File: config.mk
export PLATFORM = asap7
export DESIGN_NAME = decimal_to_bin
export DESIGN_NICKNAME = d
export VERILOG_FILES = /design/src/rtl/scoreboard_pkg.sv /design/src/rtl/mul10_add.sv /design/src/rtl/decimal_to_bin.sv
export SDC_FILE = /design/constraint.sdc
export NUM_CORES = 1
export LEC_CHECK = 0
export ABC_AREA = 1
export ABC_CLOCK_PERIOD_IN_PS = 260
export BUFFER_PORTS_ARGS = -buffer_cell BUFx2_ASAP7_75t_R
export CORE_MARGIN = 0.5
export CORE_UTILIZATION = 52
export CORNER = BC
export CTS_CLUSTER_SIZE = 28
export DETAILED_ROUTE_END_ITERATION = 10
export HOLD_SLACK_MARGIN = 12.0
export PLACE_DENSITY = 0.87
export SLEW_MARGIN = 20
export SYNTH_ARGS = -nofsm -noshare
export SYNTH_HDL_FRONTEND = slang
export SYNTH_SLANG_ARGS = --single-unit
File: constraint.sdc
# times in ps, capacitances in fF
create_clock -name clk_i -period 260 [get_ports clk_i]
set_input_delay 52 -clock clk_i [delete_from_list [all_inputs] [get_ports clk_i]]
set_output_delay 52 -clock clk_i [all_outputs]
set_load 2 [all_outputs]
File: src/rtl/scoreboard_pkg.sv
// Shared types and constants for the BCD-entry to binary converter.
package scoreboard_pkg;

    // Entry FSM: no digits, partial entry, full entry, result presented.
    typedef enum logic [1:0] {
        StEmpty,
        StEntry,
        StFull,
        StHold
    } state_e;

    localparam int unsigned DIGIT_MAX = 9;
    localparam int unsigned BIN_W     = 8;

    // True when the nibble is a legal decimal digit.
    function automatic logic is_bcd(input logic [3:0] digit);
        return 32'(digit) <= DIGIT_MAX;
    endfunction

endpackage

File: src/rtl/mul10_add.sv
// Combinational acc*10 + digit built from two shifts and adds, wrapping at BIN_W bits.
module mul10_add
    import scoreboard_pkg::*;
(
    input  logic [BIN_W-1:0] acc_i,
    input  logic [3:0]       digit_i,
    output logic [BIN_W-1:0] result_o
);

    logic [BIN_W-1:0] acc_x8;
    logic [BIN_W-1:0] acc_x2;

    assign acc_x8   = acc_i << 3;
    assign acc_x2   = acc_i << 1;
    assign result_o = acc_x8 + acc_x2 + {{(BIN_W - 4){1'b0}}, digit_i};

endmodule

File: src/rtl/decimal_to_bin.sv
// Accumulates up to MAX_DIGITS BCD digits (MSD first) and presents the binary value
// through a valid/ready handshake once the entry is committed.
module decimal_to_bin
    import scoreboard_pkg::*;
#(
    parameter int unsigned MAX_DIGITS = 2
) (
    input  logic             clk_i,
    input  logic             rst_ni,
    input  logic [3:0]       digit_i,
    input  logic             digit_valid_i,
    output logic             digit_ready_o,
    input  logic             commit_i,
    input  logic             clear_i,
    output logic [BIN_W-1:0] bin_o,
    output logic             bin_valid_o,
    input  logic             bin_ready_i,
    output logic [1:0]       digit_count_o,
    output logic             error_o
);

    localparam logic [1:0] MaxCount = 2'(MAX_DIGITS);

    state_e           state_q;
    logic [BIN_W-1:0] acc_q;
    logic [1:0]       count_q;
    logic [BIN_W-1:0] bin_q;
    logic             bin_valid_q;
    logic             error_q;

    logic [BIN_W-1:0] acc_mac;
    logic [BIN_W-1:0] acc_next;
    logic [1:0]       count_inc;
    logic             digit_ok;
    logic             digit_take;

    mul10_add u_mul10_add (
        .acc_i    (acc_q),
        .digit_i  (digit_i),
        .result_o (acc_mac)
    );

    // Digit acceptance and the value a same-cycle commit would capture.
    assign digit_ok   = is_bcd(digit_i);
    assign digit_take = digit_valid_i && digit_ready_o && digit_ok;
    assign acc_next   = digit_take ? acc_mac : acc_q;
    assign count_inc  = count_q + 2'd1;

    assign digit_ready_o = (state_q == StEmpty) || (state_q == StEntry);
    assign bin_o         = bin_q;
    assign bin_valid_o   = bin_valid_q;
    assign digit_count_o = count_q;
    assign error_o       = error_q;

    // Entry FSM with registered result, count and sticky error; clear overrides everything.
    always_ff @(posedge clk_i or negedge rst_ni) begin
        if (!rst_ni) begin
            state_q     <= StEmpty;
            acc_q       <= '0;
            count_q     <= '0;
            bin_q       <= '0;
            bin_valid_q <= 1'b0;
            error_q     <= 1'b0;
        end else if (clear_i) begin
            state_q     <= StEmpty;
            acc_q       <= '0;
            count_q     <= '0;
            bin_q       <= '0;
            bin_valid_q <= 1'b0;
            error_q     <= 1'b0;
        end else begin
            unique case (state_q)
                StEmpty, StEntry: begin
                    if (digit_valid_i) begin
                        if (digit_ok) begin
                            acc_q   <= acc_mac;
                            count_q <= count_inc;
                            state_q <= (count_inc == MaxCount) ? StFull : StEntry;
                        end else begin
                            error_q <= 1'b1;
                        end
                    end
                    // An empty entry has nothing to commit.
                    if (commit_i && (state_q == StEntry)) begin
                        state_q     <= StHold;
                        bin_q       <= acc_next;
                        bin_valid_q <= 1'b1;
                    end
                end
                StFull: begin
                    if (commit_i) begin
                        state_q     <= StHold;
                        bin_q       <= acc_q;
                        bin_valid_q <= 1'b1;
                    end
                end
                StHold: begin
                    if (bin_ready_i) begin
                        state_q     <= StEmpty;
                        acc_q       <= '0;
                        count_q     <= '0;
                        bin_q       <= '0;
                        bin_valid_q <= 1'b0;
                        error_q     <= 1'b0;
                    end
                end
                default: state_q <= StEmpty;
            endcase
        end
    end

endmodule

**Yosys cells after proc, flatten, opt, wreduce, memory -nomap -nowiden**

Index checks and enable logic that the tools add are counted.

- Add/sub/neg operators: 3
- $mul: 0
- Divide/modulo/power cells: 0
- Magnitude comparators: 1
- Eq/ne operators: 12
- Shift-type cells: 0
- Multiplexer cells: 31
- Bitwise logic cells: 0
- Reductions and logical operators: 11

Operators with widths:

| operator | count |
|---|---|
| 8-bit 2-to-1 mux | 8 |
| 8-bit one-hot mux with 3 select lines | 1 |
| 2-bit 2-to-1 mux | 10 |
| 3-bit != test, second input constant | 6 |
| 8-bit one-hot mux with 2 select lines | 1 |
| 4-bit AND reduction | 3 |
| 8-bit by 4-bit adder with 8-bit output | 1 |
| 8-bit adder | 1 |
| 4-bit != test, second input constant | 2 |
| 1-bit 2-to-1 mux | 7 |
| 2-bit == test, second input constant | 3 |
| 2-bit one-hot mux with 3 select lines | 1 |
| 4-bit <= comparator, second input constant | 1 |
| 2-bit one-hot mux with 2 select lines | 1 |
| 1-bit logical AND | 3 |
| 1-bit one-hot mux with 3 select lines | 1 |
| 3-bit AND reduction | 1 |
| 3-bit nonzero test | 1 |
| 2-bit by 1-bit adder with 2-bit output, second input constant | 1 |
| 2-bit by 1-bit == test with 1-bit output, second input constant | 1 |
| 2-bit zero test | 1 |
| 1-bit one-hot mux with 2 select lines | 1 |
| 2-bit OR reduction | 1 |
| 1-bit logical OR | 1 |

- Flip-flop bits (word level): 22
- Latch bits: 0
- RAM bits: 0
- Memory bits (read-only): 0
- Input port bits: 10
- Output and inout bits: 13
- Logic and storage cells: 64
- Memories: 0

**Depth between registers and ports, before layout**

Gate-level depths: netlist of run 1.

- Word-level depth: 8
- Mapped depth: 10
- Gate-level depth less buffers: 10

**By module**

From an unflattened synthesis of run 1, not the netlist that was laid out.

- Cell total of the unflattened synthesis: 241
- Area total of the unflattened synthesis: 30.851 um2

Modules (own cells, without submodules):

| module | times used | cells each | area an instance (um2) | seq. area each (um2) |
|---|---|---|---|---|
| decimal_to_bin | 1 | 197 | 25.690 | 8.340 |
| mul10_add | 1 | 44 | 5.161 | 0.000 |

**Worst setup path before layout of run 1**

No wires, ideal clock.

- Path kind: input -> register
- From: input digit_i[3]
- To: register bin_q[6], in the netlist bin_o[6]
- Library setup time: 15.3 ps
- Arrival time: 250.3 ps
- Required time: 244.7 ps
- Path slack: -5.6 ps
- Stages on the path: 9
- Path buffers: 0
- Cells stage by stage: INVx1 FAx1 FAx1 INVx1 MAJx2 AOI21x1 XNOR2x2 AOI22x1 OAI21x1

- Cells in the longest elaborated chain, start to end: 6
- Elaborated cells between the ends (all ways): 7
- Those cells by class: 1 x add/sub; 1 x order compare; 4 x mux; 1 x reduce/logical

RTL lines:

| what | RTL line | source |
|---|---|---|
| start: declaration | decimal_to_bin.sv:10 | `input logic [3:0] digit_i,` |
| parallel branches: the longest is 2 deep, another holds 8-bit by 4-bit adder with 8-bit output | -- |  |
| 8-bit 2-to-1 mux * | decimal_to_bin.sv:46 | `assign acc_next = digit_take ? acc_mac : acc_q;` |
| 8-bit 2-to-1 mux * | decimal_to_bin.sv:84 | `if (commit_i && (state_q == StEntry)) begin` |
| 8-bit one-hot mux with 3 select lines * | decimal_to_bin.sv:72 | `unique case (state_q)` |
| 8-bit 2-to-1 mux * | decimal_to_bin.sv:64 | `end else if (clear_i) begin` |
| end signal: assignment | decimal_to_bin.sv:86 | `bin_q <= acc_next;` |
| end signal: assignment | decimal_to_bin.sv:93 | `bin_q <= acc_q;` |
| end: declaration | decimal_to_bin.sv:27 | `logic [BIN_W-1:0] bin_q;` |

Every way passes the cells marked *. The select of a mux whose other input is x is not followed.
A chain may end at the register's enable or synchronous reset.

**Worst setup path after layout of run 1**

- From: register acc_q[0]
- To: register bin_q[6], in the netlist bin_o[6]

- Cells in the longest elaborated chain, start to end: 6

RTL lines:

| what | RTL line | source |
|---|---|---|
| start: declaration | decimal_to_bin.sv:25 | `logic [BIN_W-1:0] acc_q;` |
| start signal: assignment | decimal_to_bin.sv:76 | `acc_q <= acc_mac;` |
| 8-bit adder | mul10_add.sv:15 | `assign result_o = acc_x8 + acc_x2 + {{(BIN_W - 4){1'b0}}, digit_i};` |
| 8-bit by 4-bit adder with 8-bit output | mul10_add.sv:15 |  |
| 8-bit 2-to-1 mux | decimal_to_bin.sv:46 |  |
| 8-bit 2-to-1 mux | decimal_to_bin.sv:84 |  |
| 8-bit one-hot mux with 3 select lines | decimal_to_bin.sv:72 |  |
| 8-bit 2-to-1 mux | decimal_to_bin.sv:64 |  |

Every way passes these cells. The select of a mux whose other input is x is not followed.

==> impl_metrics.py, run 1 <==
metrics = {
    "place": {
        "dp_cells": 267,
        "gp_congestion": 0.503,
        "hpwlAfterDp_um": 316,
        "post-place-ws_ps": -26.2,
        "io_buffers": 22,
    },
    "grt": {
        "grt_max_degree": 23,
        "grt_pass1_vias": 1565,
        "grt_pass1_wl_um": 671,
        "grt_overflow": 0,
        "grt_usage_pct": 9.19,
    },
    "setup_path": {
        "slowest_delay_ps": 53,
        "r2r_setup_slack_ps": 14,
        "worstSetupStartpointType": "flip-flop",
        "critical_path.endpoint_type": "flip-flop",
        "crit_buf_inv": 2,
        "critPathSlowestCell": "FAx1",
        "rr_worst_depth": 9,
        "cp_common_cell": "FAx1",
        "critPathTopFamily": "adder cells",
        "cp.arrival_ps": 271,
        "worstSetupPathType": "reg2reg",
        "worstPathCellList": "FAx1 > BUFx3 > FAx1 > INVx1 > MAJx2 > AOI21x1 > XNOR2x2 > AOI22x1 > OAI21x1",
        "reg2reg_to": "bin_o[6]$_DFFE_PN0P_",
        "reg2reg_from": "acc_q[0]$_DFFE_PN0P_",
        "crit_path_max_fanout": 3,
        "required_ps": 285,
    },
    "clock_network": {
        "cts-root-buf": "BUFx2",
        "cts_sinks": 22,
        "clk_path_buf_depth": 2,
        "cts_tree": "done",
        "ctsResizeCount": 0,
        "cts_buffers": 3,
        "cts_max_level": 1,
        "clkTransAtPathRegs_ps": 28,
        "clkLatencyLatePin_ps": 36,
    },
    "detailed_routing": {
        "firstDrtPassIters": 2,
        "routedWlPerCell_um": 1.44,
        "wl_m3_um": 204,
        "drc_errors": 0,
        "m4_length_um": 28,
        "via_per_inst": 5.91,
        "via_count": 1614,
        "drt_wl_total_um": 392,
        "drt-initial-drc-count": 20,
        "ant_nets": 0,
        "wl_m2_um": 149,
    },
    "synthesis": {
        "ys_seq_area_share_pct": 35.6,
        "syn-cell-area_um2": 23.4,
        "synthCells": 175,
        "avgSynthCellArea_um2": 0.134,
        "ys_warn_count": 1,
        "synthAdderAreaFrac_pct": 3.18,
        "synth_cell_types": 30,
        "synthXorXnorAreaFrac_pct": 9.59,
        "synth_comb_area_leader": "compound AO/OA/AOI/OAI gates",
        "synth_compound_area_share_pct": 23.5,
        "synthSimpleGateAreaFrac_pct": 18.1,
        "ys_seq_elements": 22,
    },
    "run": {
        "max_cap_violations": 0,
    },
    "finish": {
        "diodes": 0,
        "drive_above_1_share_pct": 30.7,
        "utilization_pct": 64.7,
        "nNetsFinal": 239,
        "area_delta_synth_final_pct": 19.0,
        "fin_cells": 273,
    },
    "sta": {
        "hold_viol": 0,
        "relSlewSlack_pct": 78.1,
        "rsz0062_at_grt": "false",
        "fmax_ghz": 4.06,
        "maxSlewViolCount": 0,
        "fin_ws_ps": 13.6,
        "worst_pin_slew_ps": 70.1,
        "min_period_ps": 246,
        "finalCritPeriodShare_pct": 94.8,
        "setup_viol": 0,
        "finClkSkew_ps": 3.34,
    },
    "die": {
        "core_area_um2": 43.0,
        "dieArea_um2": 59.4,
        "ios": 23,
        "fp-row-count": 24,
        "die_w_um": 7.71,
        "fp.dieH_um": 7.71,
        "initial_utilization_pct": 54.4,
    },
    "min_path": {
        "hold_path.class": "in2async",
    },
    "status": {
        "status": "finished clean",
    },
    "power_and_ir_drop": {
        "ir_worst_vdd_uv": 5340,
        "p_leak_nw": 13.9,
        "p_per_area_nw_per_um2": 31100,
    },
}
==> synthesized netlist by cell type, drive strengths merged <==
cell type  count  area [µm²]
AO21          13        1.14
DFFASRHQN     22        8.34
OR4            1       0.102
OAI21          8       0.933
OAI22          9        1.31
AOI21          5       0.583
AOI22          5       0.729
TIEHI          1      0.0437
MAJ            1       0.131
XOR2          10        1.60
OA21           5       0.510
INV           39        1.82
BUF            4       0.481
NAND3          1       0.160
AND3           6       0.525
OR3            1      0.0875
XNOR2          4       0.642
NOR3           1       0.160
NAND2         11        1.02
OA22           2       0.292
AND2           5       0.496
FA             3       0.612
NOR2          18        1.69
==> how the worst max path moves through the flow <==
stage | startpoint | end | slack (ps) | cells after the start
floorplan | digit_i[3] | bin_o[6]$_DFFE_PN0P_ | 2 | 9
global placement | digit_i[3] | bin_o[6]$_DFFE_PN0P_ | -21 | 10
detailed placement | digit_i[3] | bin_o[6]$_DFFE_PN0P_ | -26 | 10
CTS | acc_q[0]$_DFFE_PN0P_ | bin_o[6]$_DFFE_PN0P_ | 15 | 9
global route | acc_q[0]$_DFFE_PN0P_ | bin_o[6]$_DFFE_PN0P_ | 2 | 9
finish | acc_q[0]$_DFFE_PN0P_ | bin_o[6]$_DFFE_PN0P_ | 14 | 9
==> state kept, by name (all words and copies together) (netlist names) <==
| name | cells |
|---|---|
| bin_valid_o | 1 |
| bin_o | 8 |
| acc_q | 8 |
| digit_count_o | 2 |
| error_o | 1 |
| state_q | 2 |
==> cells in the final DEF, fill, tap and decap left out <==
master,n
NOR2x2,2
NAND2x2,1
OR4x1,1
AND2x2,4
OAI21x1,8
AOI21x1,5
NAND3x1,1
AO21x1,13
XNOR2x2,4
AND2x4,1
OAI22x1,9
DFFASRHQNx1,22
AND3x1,6
OR3x1,1
TIEHIx1,22
INVx2,5
BUFx2,25
INVx4,1
FAx1,3
MAJx2,1
NOR3x1,1
OA21x2,5
NAND2x1,10
NOR2x1,16
BUFx8,1
BUFx3,7
INVx1,33
XOR2x2,10
OA22x2,2
AOI22x1,5
==> cell families (layout without fill, tap and decap cells) <==
logic type	Yosys count	in the layout
buffers and inverters	43	72
AO/OA/AOI/OAI	47	47
flip-flops	22	22
adder cells (fa/ha/maj)	4	4
other	1	22
XOR/XNOR	14	14
AND/OR/NAND/NOR	44	44
==> final cells by class <==
| cell class | instances | area, µm² |
|---|---|---|
| fill | 229 | 15.2 |
| multi-input combinational | 109 | 12.7 |
| sequential | 22 | 8.34 |
| timing repair buffer | 29 | 2.22 |
| inverter | 39 | 1.82 |
| tap | 48 | 1.40 |
| tie | 22 | 0.962 |
| clock buffer | 4 | 0.394 |
==> per-layer routing <==
metal | up-vias | share of wire, % | global-route usage, %
M1 | 627 | - | -
M4 | 14 | 7.1 | 1.36
M2 | 898 | 38 | 21.2
M5 | 0 | 2.3 | 2.70
M7 | - | 0 | 0
M6 | 0 | 0 | 0
M3 | 75 | 52 | 19.2
==> report_power, final <==
group	leakage (nW)	internal [W]	switching [W]
registers	2.35	0.000182	0.0000628
clock network	0.283	0.0000331	0.0000397
logic	11.3	0.000258	0.000290
==> through the flow <==
stage	setup TNS [ps]	hold slack [ps]	power (W)	area [µm²]
CTS	0	21.8	0.000867	27.9
floorplan	0	35.1	0.000715	24.3
detailed placement	-113	37.6	0.000784	27.3
global placement	-81.6	37.4	0.000778	27.3
global route	0	20.4	0.000897	27.9
finish	0	20.5	0.000866	27.9
==> worst register-to-register path: stages (launching register included) <==
cell,delay (ps)
DFFASRHQNx1,53
FAx1,54
BUFx3,23
FAx1,16
INVx1,14
MAJx2,24
AOI21x1,9
XNOR2x2,24
AOI22x1,8
OAI21x1,10
==> repair_timing <==
action,in CTS,in global routing
endpoints found under the hold margin,0,0
setup buffers,2,0
hold buffers,0,0
endpoints found under the setup margin,3,0
No activity file was read; power rests on OpenSTA's default activity.
==> inputs of run 2 (changes only) <==
--- a/config.mk
+++ b/config.mk
@@ -5,16 +5,15 @@
 export SDC_FILE = /design/constraint.sdc
 export NUM_CORES = 1
 export LEC_CHECK = 0
-export ABC_AREA = 1
 export ABC_CLOCK_PERIOD_IN_PS = 260
 export BUFFER_PORTS_ARGS = -buffer_cell BUFx2_ASAP7_75t_R
 export CORE_MARGIN = 0.5
-export CORE_UTILIZATION = 52
+export CORE_UTILIZATION = 53
 export CORNER = BC
 export CTS_CLUSTER_SIZE = 28
 export DETAILED_ROUTE_END_ITERATION = 10
 export HOLD_SLACK_MARGIN = 12.0
-export PLACE_DENSITY = 0.87
+export PLACE_DENSITY = 0.88
 export SLEW_MARGIN = 20
 export SYNTH_ARGS = -nofsm -noshare
 export SYNTH_HDL_FRONTEND = slang
==> run 2 against run 1 <==
  * The run now ends with setup timing unresolved
  * Utilization grew 3.1 points
  * Flip-flop and latch count unchanged
  * Clock-buffer cell count is 1 lower
  * Clock skew up 0.056 ps
  * Sequential power down 13%
  * Non-clock buffer count up 11
==> impl_metrics.py, run 2 <==
metrics = {
    "status": {
        "status": "finished, violations left",
        "failed_checks": "setup timing",
    },
    "setup_path": {
        "r2r_setup_slack_ps": -10,
        "worstSetupStartpointType": "flip-flop",
        "cp-startpoint": "acc_q[2]$_DFFE_PN0P_",
        "critPathSlowestCell": "DFFASRHQNx1",
        "slowest_delay_ps": 53,
        "crit_path_max_fanout": 5,
        "worstSetupPathType": "reg2reg",
        "reg2reg_to": "bin_o[6]$_DFFE_PN0P_",
        "critical_path.endpoint_type": "flip-flop",
        "rr_worst_depth": 10,
        "cp.arrival_ps": 293,
        "worstPathCellList": "FAx1 > BUFx3 > FAx1 > BUFx3 > INVx2 > MAJx2 > AOI221x1 > AO31x2 > AND5x1 > OR4x1",
        "reg2reg_from": "acc_q[2]$_DFFE_PN0P_",
        "required_ps": 282,
    },
    "detailed_routing": {
        "drt-initial-drc-count": 52,
        "via_per_inst": 6.38,
        "drt_wl_total_um": 449,
        "firstDrtPassIters": 3,
        "drc_errors": 0,
        "routedWlPerCell_um": 1.57,
        "via_count": 1824,
        "ant_nets": 0,
    },
    "die": {
        "fp.dieH_um": 7.76,
        "core_area_um2": 43.4,
        "die_w_um": 7.76,
        "ios": 23,
        "fp-row-count": 24,
        "dieArea_um2": 60.2,
        "initial_utilization_pct": 55.8,
    },
    "power_and_ir_drop": {
        "ir_worst_vdd_uv": 6370,
        "p_per_area_nw_per_um2": 29800,
        "p_leak_nw": 15.1,
    },
    "synthesis": {
        "avgSynthCellArea_um2": 0.135,
        "synthCells": 179,
        "ys_warn_count": 1,
        "yosysMostFrequentCell": "INVx1",
        "ys_seq_elements": 22,
        "synthFlopType": "DFFASRHQNx1",
        "synth_cell_types": 36,
        "synth_area_leaders": "DFFASRHQNx1 34%, INVx1 5.4%, AND2x2 5.1%, AO21x1 5.1%, XNOR2x2 4.6%",
        "netlist_top_cells_count": "30 x INVx1, 22 x DFFASRHQNx1, 14 x AND2x2, 14 x AO21x1",
        "syn-cell-area_um2": 24.2,
        "synthArstFlopShare_pct": 100,
        "yosys.area.top_type": "DFFASRHQNx1",
        "ys_seq_area_share_pct": 34.4,
        "synth_top_area_share_pct": 34.4,
    },
    "run": {
        "max_cap_violations": 0,
    },
    "clock_network": {
        "clk_path_buf_depth": 2,
        "cts_sinks": 22,
        "cts-root-buf": "BUFx2",
        "clkLatencyLatePin_ps": 36,
        "cts_buffers": 3,
        "cts_tree": "done",
        "cts_max_level": 1,
        "clkTransAtPathRegs_ps": 26,
    },
    "place": {
        "gp_congestion": 0.583,
        "dp_cells": 283,
        "hpwlAfterDp_um": 361,
        "io_buffers": 22,
        "post_dp_cell_area_um2": 29.2,
    },
    "finish": {
        "fin_area_um2": 29.4,
        "register_area_um2": 8.34,
        "final_cell_mix": "29 x INVx1, 25 x BUFx2, 22 x DFFASRHQNx1, 22 x TIEHIx1, 18 x BUFx3",
        "fin_cells": 286,
        "nNetsFinal": 253,
        "multi_input_area_um2": 13.9,
        "n_fill_cell": 222,
        "drive_above_1_share_pct": 35.3,
        "final_common_cell": "INVx1",
        "diodes": 0,
        "area_delta_synth_final_pct": 21.4,
    },
    "sta": {
        "fin_setup_tns_ps": -18.2,
        "relSlewSlack_pct": 76.9,
        "finClkSkew_ps": 3.40,
        "worst_pin_slew_ps": 74.0,
        "maxSlewViolCount": 0,
        "setup_viol": 2,
        "finalCritPeriodShare_pct": 104,
        "fin_ws_ps": -10.1,
        "min_period_ps": 270,
        "fmax_ghz": 3.70,
        "rsz0062_at_grt": "true",
        "hold_viol": 0,
    },
    "grt": {
        "grt_usage_pct": 9.92,
        "grt_pass1_vias": 1685,
        "grt_overflow": 0,
        "grt_pass1_wl_um": 741,
        "grt_max_degree": 23,
    },
    "min_path": {
        "hold_path.class": "in2async",
    },
}
-- run 2: changes by cell type in the layout (fill, tap and decap cells not counted), moves of 4 or more --
cell and change:
AND2x2 +10, NOR2x1 -10, XOR2x2 -6, AO32x1 +4, AO22x1 +6, AOI22x1 -5
BUFx3 +11, OR3x1 +6, INVx1 -4
-- run 2: cell type report --
type / count / share of cell area, %
timing repair buffer: 40 / 10.8
tie: 22 / 3.27
inverter: 31 / 4.71
sequential: 22 / 28.3
tap: 48 / 4.76
clock buffer: 3 / 0.743
multi-input combinational: 120 / 47.4
-- run 2: critical path: cells and delay by family, from the launching register on --
kind                     cells  cell delay [ps]
AO/OA/AOI/OAI                2               37
adder cells (fa/ha/maj)      3               83
buffers and inverters        3               45
flip-flops                   1               53
AND/OR/NAND/NOR              2               39
-- run 2: per-layer routing --
layer,vias to the layer above,GRT usage [%],wire (µm)
M2,959,25.8,160
M7,-,0,0
M5,0,2.30,13
M6,0,0,0
M1,707,-,-
M3,142,18.9,212
M4,16,1.42,63
-- run 2: logic make-up (layout without fill, tap and decap cells) --
| group | after synthesis | after routing | synth area share (%) |
|---|---|---|---|
| buf+inv | 36 | 74 | 7.88 |
| simple gates | 49 | 49 | 18.4 |
| fa+ha+maj | 5 | 5 | 3.61 |
| other cells | 1 | 22 | 0.181 |
| flops | 22 | 22 | 34.4 |
| xor+xnor | 12 | 12 | 8.00 |
| compound gates | 54 | 54 | 27.6 |
-- run 2: worst max path at each step --
stage / to / depth (start not counted)
2_1_floorplan: bin_o[6]$_DFFE_PN0P_ / 8
3_3_place_gp: bin_o[6]$_DFFE_PN0P_ / 12
3_5_place_dp: bin_o[6]$_DFFE_PN0P_ / 12
4_1_cts: bin_o[6]$_DFFE_PN0P_ / 10
5_1_grt: bin_o[6]$_DFFE_PN0P_ / 10
6_report: bin_o[6]$_DFFE_PN0P_ / 10
-- run 2: stage by stage --
stage	power (W)	hold slack (ps)	setup WS [ps]	util, %
floorplan	0.000680	35.1	-29.3	-
global placement	0.000818	41.6	-27.3	67.3
detailed placement	0.000825	42.0	-30.3	67.3
CTS	0.000877	24.4	-9.82	67.8
global route	0.000907	22.9	-20.2	67.8
finish	0.000876	22.9	-10.1	67.8
-- run 2: power breakdown --
group          internal, W  switching (W)
registers         0.000172      0.0000412
logic             0.000310       0.000300
clock network    0.0000159      0.0000373
-- run 2: what timing repair did --
item,CTS,global route
setup buffers,0,0
endpoints found under the setup margin,2,2
hold buffers,0,0
pin swaps,3,0
resized for setup,1,0
==> inputs of run 3 (changes only) <==
--- a/config.mk
+++ b/config.mk
@@ -5,10 +5,9 @@
 export SDC_FILE = /design/constraint.sdc
 export NUM_CORES = 1
 export LEC_CHECK = 0
-export ABC_CLOCK_PERIOD_IN_PS = 260
+export ABC_CLOCK_PERIOD_IN_PS = 280
 export BUFFER_PORTS_ARGS = -buffer_cell BUFx2_ASAP7_75t_R
-export CORE_MARGIN = 0.5
-export CORE_UTILIZATION = 53
+export CORE_UTILIZATION = 55
 export CORNER = BC
 export CTS_CLUSTER_SIZE = 28
 export DETAILED_ROUTE_END_ITERATION = 10
==> constraint.sdc (replaced) <==
# times in ps, capacitances in fF
create_clock -name clk_i -period 280 [get_ports clk_i]
set_input_delay 56 -clock clk_i [delete_from_list [all_inputs] [get_ports clk_i]]
set_output_delay 56 -clock clk_i [all_outputs]
set_load 2 [all_outputs]
==> run 3 against run 2 <==
  * The flow now finishes without violations
  * Sequential power is 5% lower
  * Non-clock buffer count is 6 lower
  * Via count is 0.33% higher
  * Combinational power is 12% lower
==> impl_metrics.py, run 3 (synthesized netlist as in run 2, its figures left out) <==
metrics = {
    "setup_path": {
        "required_ps": 303,
        "worstSetupStartpointType": "flip-flop",
        "cp-startpoint": "acc_q[2]$_DFFE_PN0P_",
        "cp.arrival_ps": 297,
        "worstSetupPathType": "reg2reg",
        "crit_buf_inv": 2,
        "cp_common_cell": "FAx1",
        "r2r_setup_slack_ps": 6,
        "critPathTopFamily": "adder cells",
        "critical_path.endpoint_type": "flip-flop",
        "cp.depth": 9,
        "endpoint": "bin_o[6]$_DFFE_PN0P_",
        "worstPathCellList": "FAx1 > BUFx3 > FAx1 > INVx1 > MAJx2 > AOI221x1 > AO31x2 > AND5x1 > OR4x1",
        "reg2reg_from": "acc_q[2]$_DFFE_PN0P_",
        "rr_worst_depth": 9,
        "critPathSlowestCell": "DFFASRHQNx1",
        "slowest_delay_ps": 53,
        "reg2reg_to": "bin_o[6]$_DFFE_PN0P_",
        "crit_path_max_fanout": 5,
    },
    "power_and_ir_drop": {
        "p_leak_nw": 14.7,
        "clockPowerShare_pct": 7.0,
        "ir_worst_vdd_uv": 5430,
        "p_sw_share_pct": 44.1,
        "internal_power_w": 0.000443,
        "p_seq_share_pct": 25.5,
        "combPwrFrac_pct": 67.5,
        "p_per_area_nw_per_um2": 27400,
        "switchingPower_w": 0.000350,
    },
    "grt": {
        "grt_max_degree": 23,
        "grt_pass1_vias": 1601,
        "grt_pass1_wl_um": 759,
        "grt_overflow": 0,
        "grt_usage_pct": 7.76,
    },
    "detailed_routing": {
        "firstDrtPassIters": 2,
        "ant_nets": 0,
        "via_per_inst": 6.51,
        "drt-initial-drc-count": 53,
        "routedWlPerCell_um": 1.62,
        "via_count": 1830,
        "m4_length_um": 50,
        "wl_m2_um": 172,
        "wl_m3_um": 220,
        "drt_wl_total_um": 455,
        "drc_errors": 0,
    },
    "finish": {
        "nNetsFinal": 247,
        "n_fill_cell": 236,
        "diodes": 0,
        "utilization_pct": 67.9,
        "final_cell_mix": "29 x INVx1, 25 x BUFx2, 22 x DFFASRHQNx1, 22 x TIEHIx1",
        "fin_area_um2": 29.0,
        "final_common_cell": "INVx1",
        "area_delta_synth_final_pct": 19.6,
        "drive_above_1_share_pct": 33.9,
    },
    "clock_network": {
        "cts_tree": "done",
        "clkLatencyLatePin_ps": 35,
        "clk_path_buf_depth": 2,
        "cts_buffers": 3,
        "cts-root-buf": "BUFx2",
        "cts_hold_buf": 0,
        "cts_sinks": 22,
        "ctsResizeCount": 0,
        "cts_max_level": 1,
        "clkTransAtPathRegs_ps": 30,
    },
    "sta": {
        "fin_ws_ps": 6.10,
        "finClkSkew_ps": 3.14,
        "setup_viol": 0,
        "finalCritPeriodShare_pct": 97.8,
        "maxSlewViolCount": 0,
        "worst_pin_slew_ps": 71.9,
        "rsz0062_at_grt": "true",
        "fin_setup_tns_ps": 0,
        "relSlewSlack_pct": 77.5,
        "hold_viol": 0,
        "fmax_ghz": 3.65,
        "min_period_ps": 274,
    },
    "die": {
        "fp.dieH_um": 8.64,
        "fp-row-count": 24,
        "dieArea_um2": 74.6,
        "initial_utilization_pct": 56.8,
        "die_w_um": 8.64,
        "ios": 23,
        "core_area_um2": 42.7,
    },
    "status": {
        "status": "finished clean",
    },
    "place": {
        "post-place-ws_ps": -25.3,
        "post_dp_cell_area_um2": 28.6,
        "hpwlAfterDp_um": 368,
        "io_buffers": 22,
        "gp_congestion": 0.518,
    },
    "run": {
        "max_cap_violations": 0,
    },
    "min_path": {
        "hold_path.class": "in2async",
    },
}
-- run 3: how the worst min path moves through the flow --
| stage | cells after the start | to | slack [ps] |
|---|---|---|---|
| finish | 1 | error_o$_DFFE_PN0P_ | 25 |
| global route | 1 | digit_count_o[0]$_DFFE_PN0P_ | 24 |
| CTS | 1 | error_o$_DFFE_PN0P_ | 26 |
| detailed placement | 1 | acc_q[7]$_DFFE_PN0P_ | 42 |
| global placement | 1 | acc_q[7]$_DFFE_PN0P_ | 41 |
| floorplan | 0 | acc_q[0]$_DFFE_PN0P_ | 39 |
-- run 3: power groups by stage --
stage                     Clock (W)  Combinational (W)  Sequential (W)
after floorplan                   0           0.000435        0.000196
after global placement            0           0.000526        0.000205
after detailed placement          0           0.000531        0.000206
after CTS                 0.0000561           0.000536        0.000202
after global routing      0.0000590           0.000557        0.000205
final                     0.0000555           0.000535        0.000202
-- run 3: final cells by class --
cell class                 count  area (µm²)  share of cell area (%)
clock buffer                   3       0.219                   0.755
clock inverter                 1      0.0729                   0.252
inverter                      31        1.39                    4.78
multi-input combinational    120        13.9                    48.1
sequential                    22        8.34                    28.8
tap                           48        1.40                    4.83
tie                           22       0.962                    3.32
timing repair buffer          34        2.65                    9.16
-- run 3: what timing repair did --
action / in CTS / in global routing
pin swaps: 1 / 1
setup buffers: 1 / 0
endpoints found under the setup margin: 2 / 2
-- run 3: worst reg2reg max path: cells and delay by family (launching register included) --
family	cells	stage delay (ps)
AND/OR/NAND/NOR	2	40
flip-flops	1	53
buffers and inverters	2	30
AO/OA/AOI/OAI	2	37
adder cells (fa/ha/maj)	3	102
-- run 3: per-layer routing --
layer	GRT usage (%)	vias up	share of wire [%]
M2	19.5	991	38
M4	1.42	13	11
M5	1.71	0	2.6
M6	0	0	0
M7	0	-	0
M1	-	695	-
M3	15.0	131	48
-- run 3: metrics by stage --
step,total power (W),hold WS [ps],instances
3_5_place_dp,0.000737,42.3,276
3_3_place_gp,0.000731,41.4,276
2_1_floorplan,0.000631,39.1,200
6_report,0.000793,25.3,281
5_1_grt,0.000822,24.3,281
4_1_cts,0.000794,25.5,281
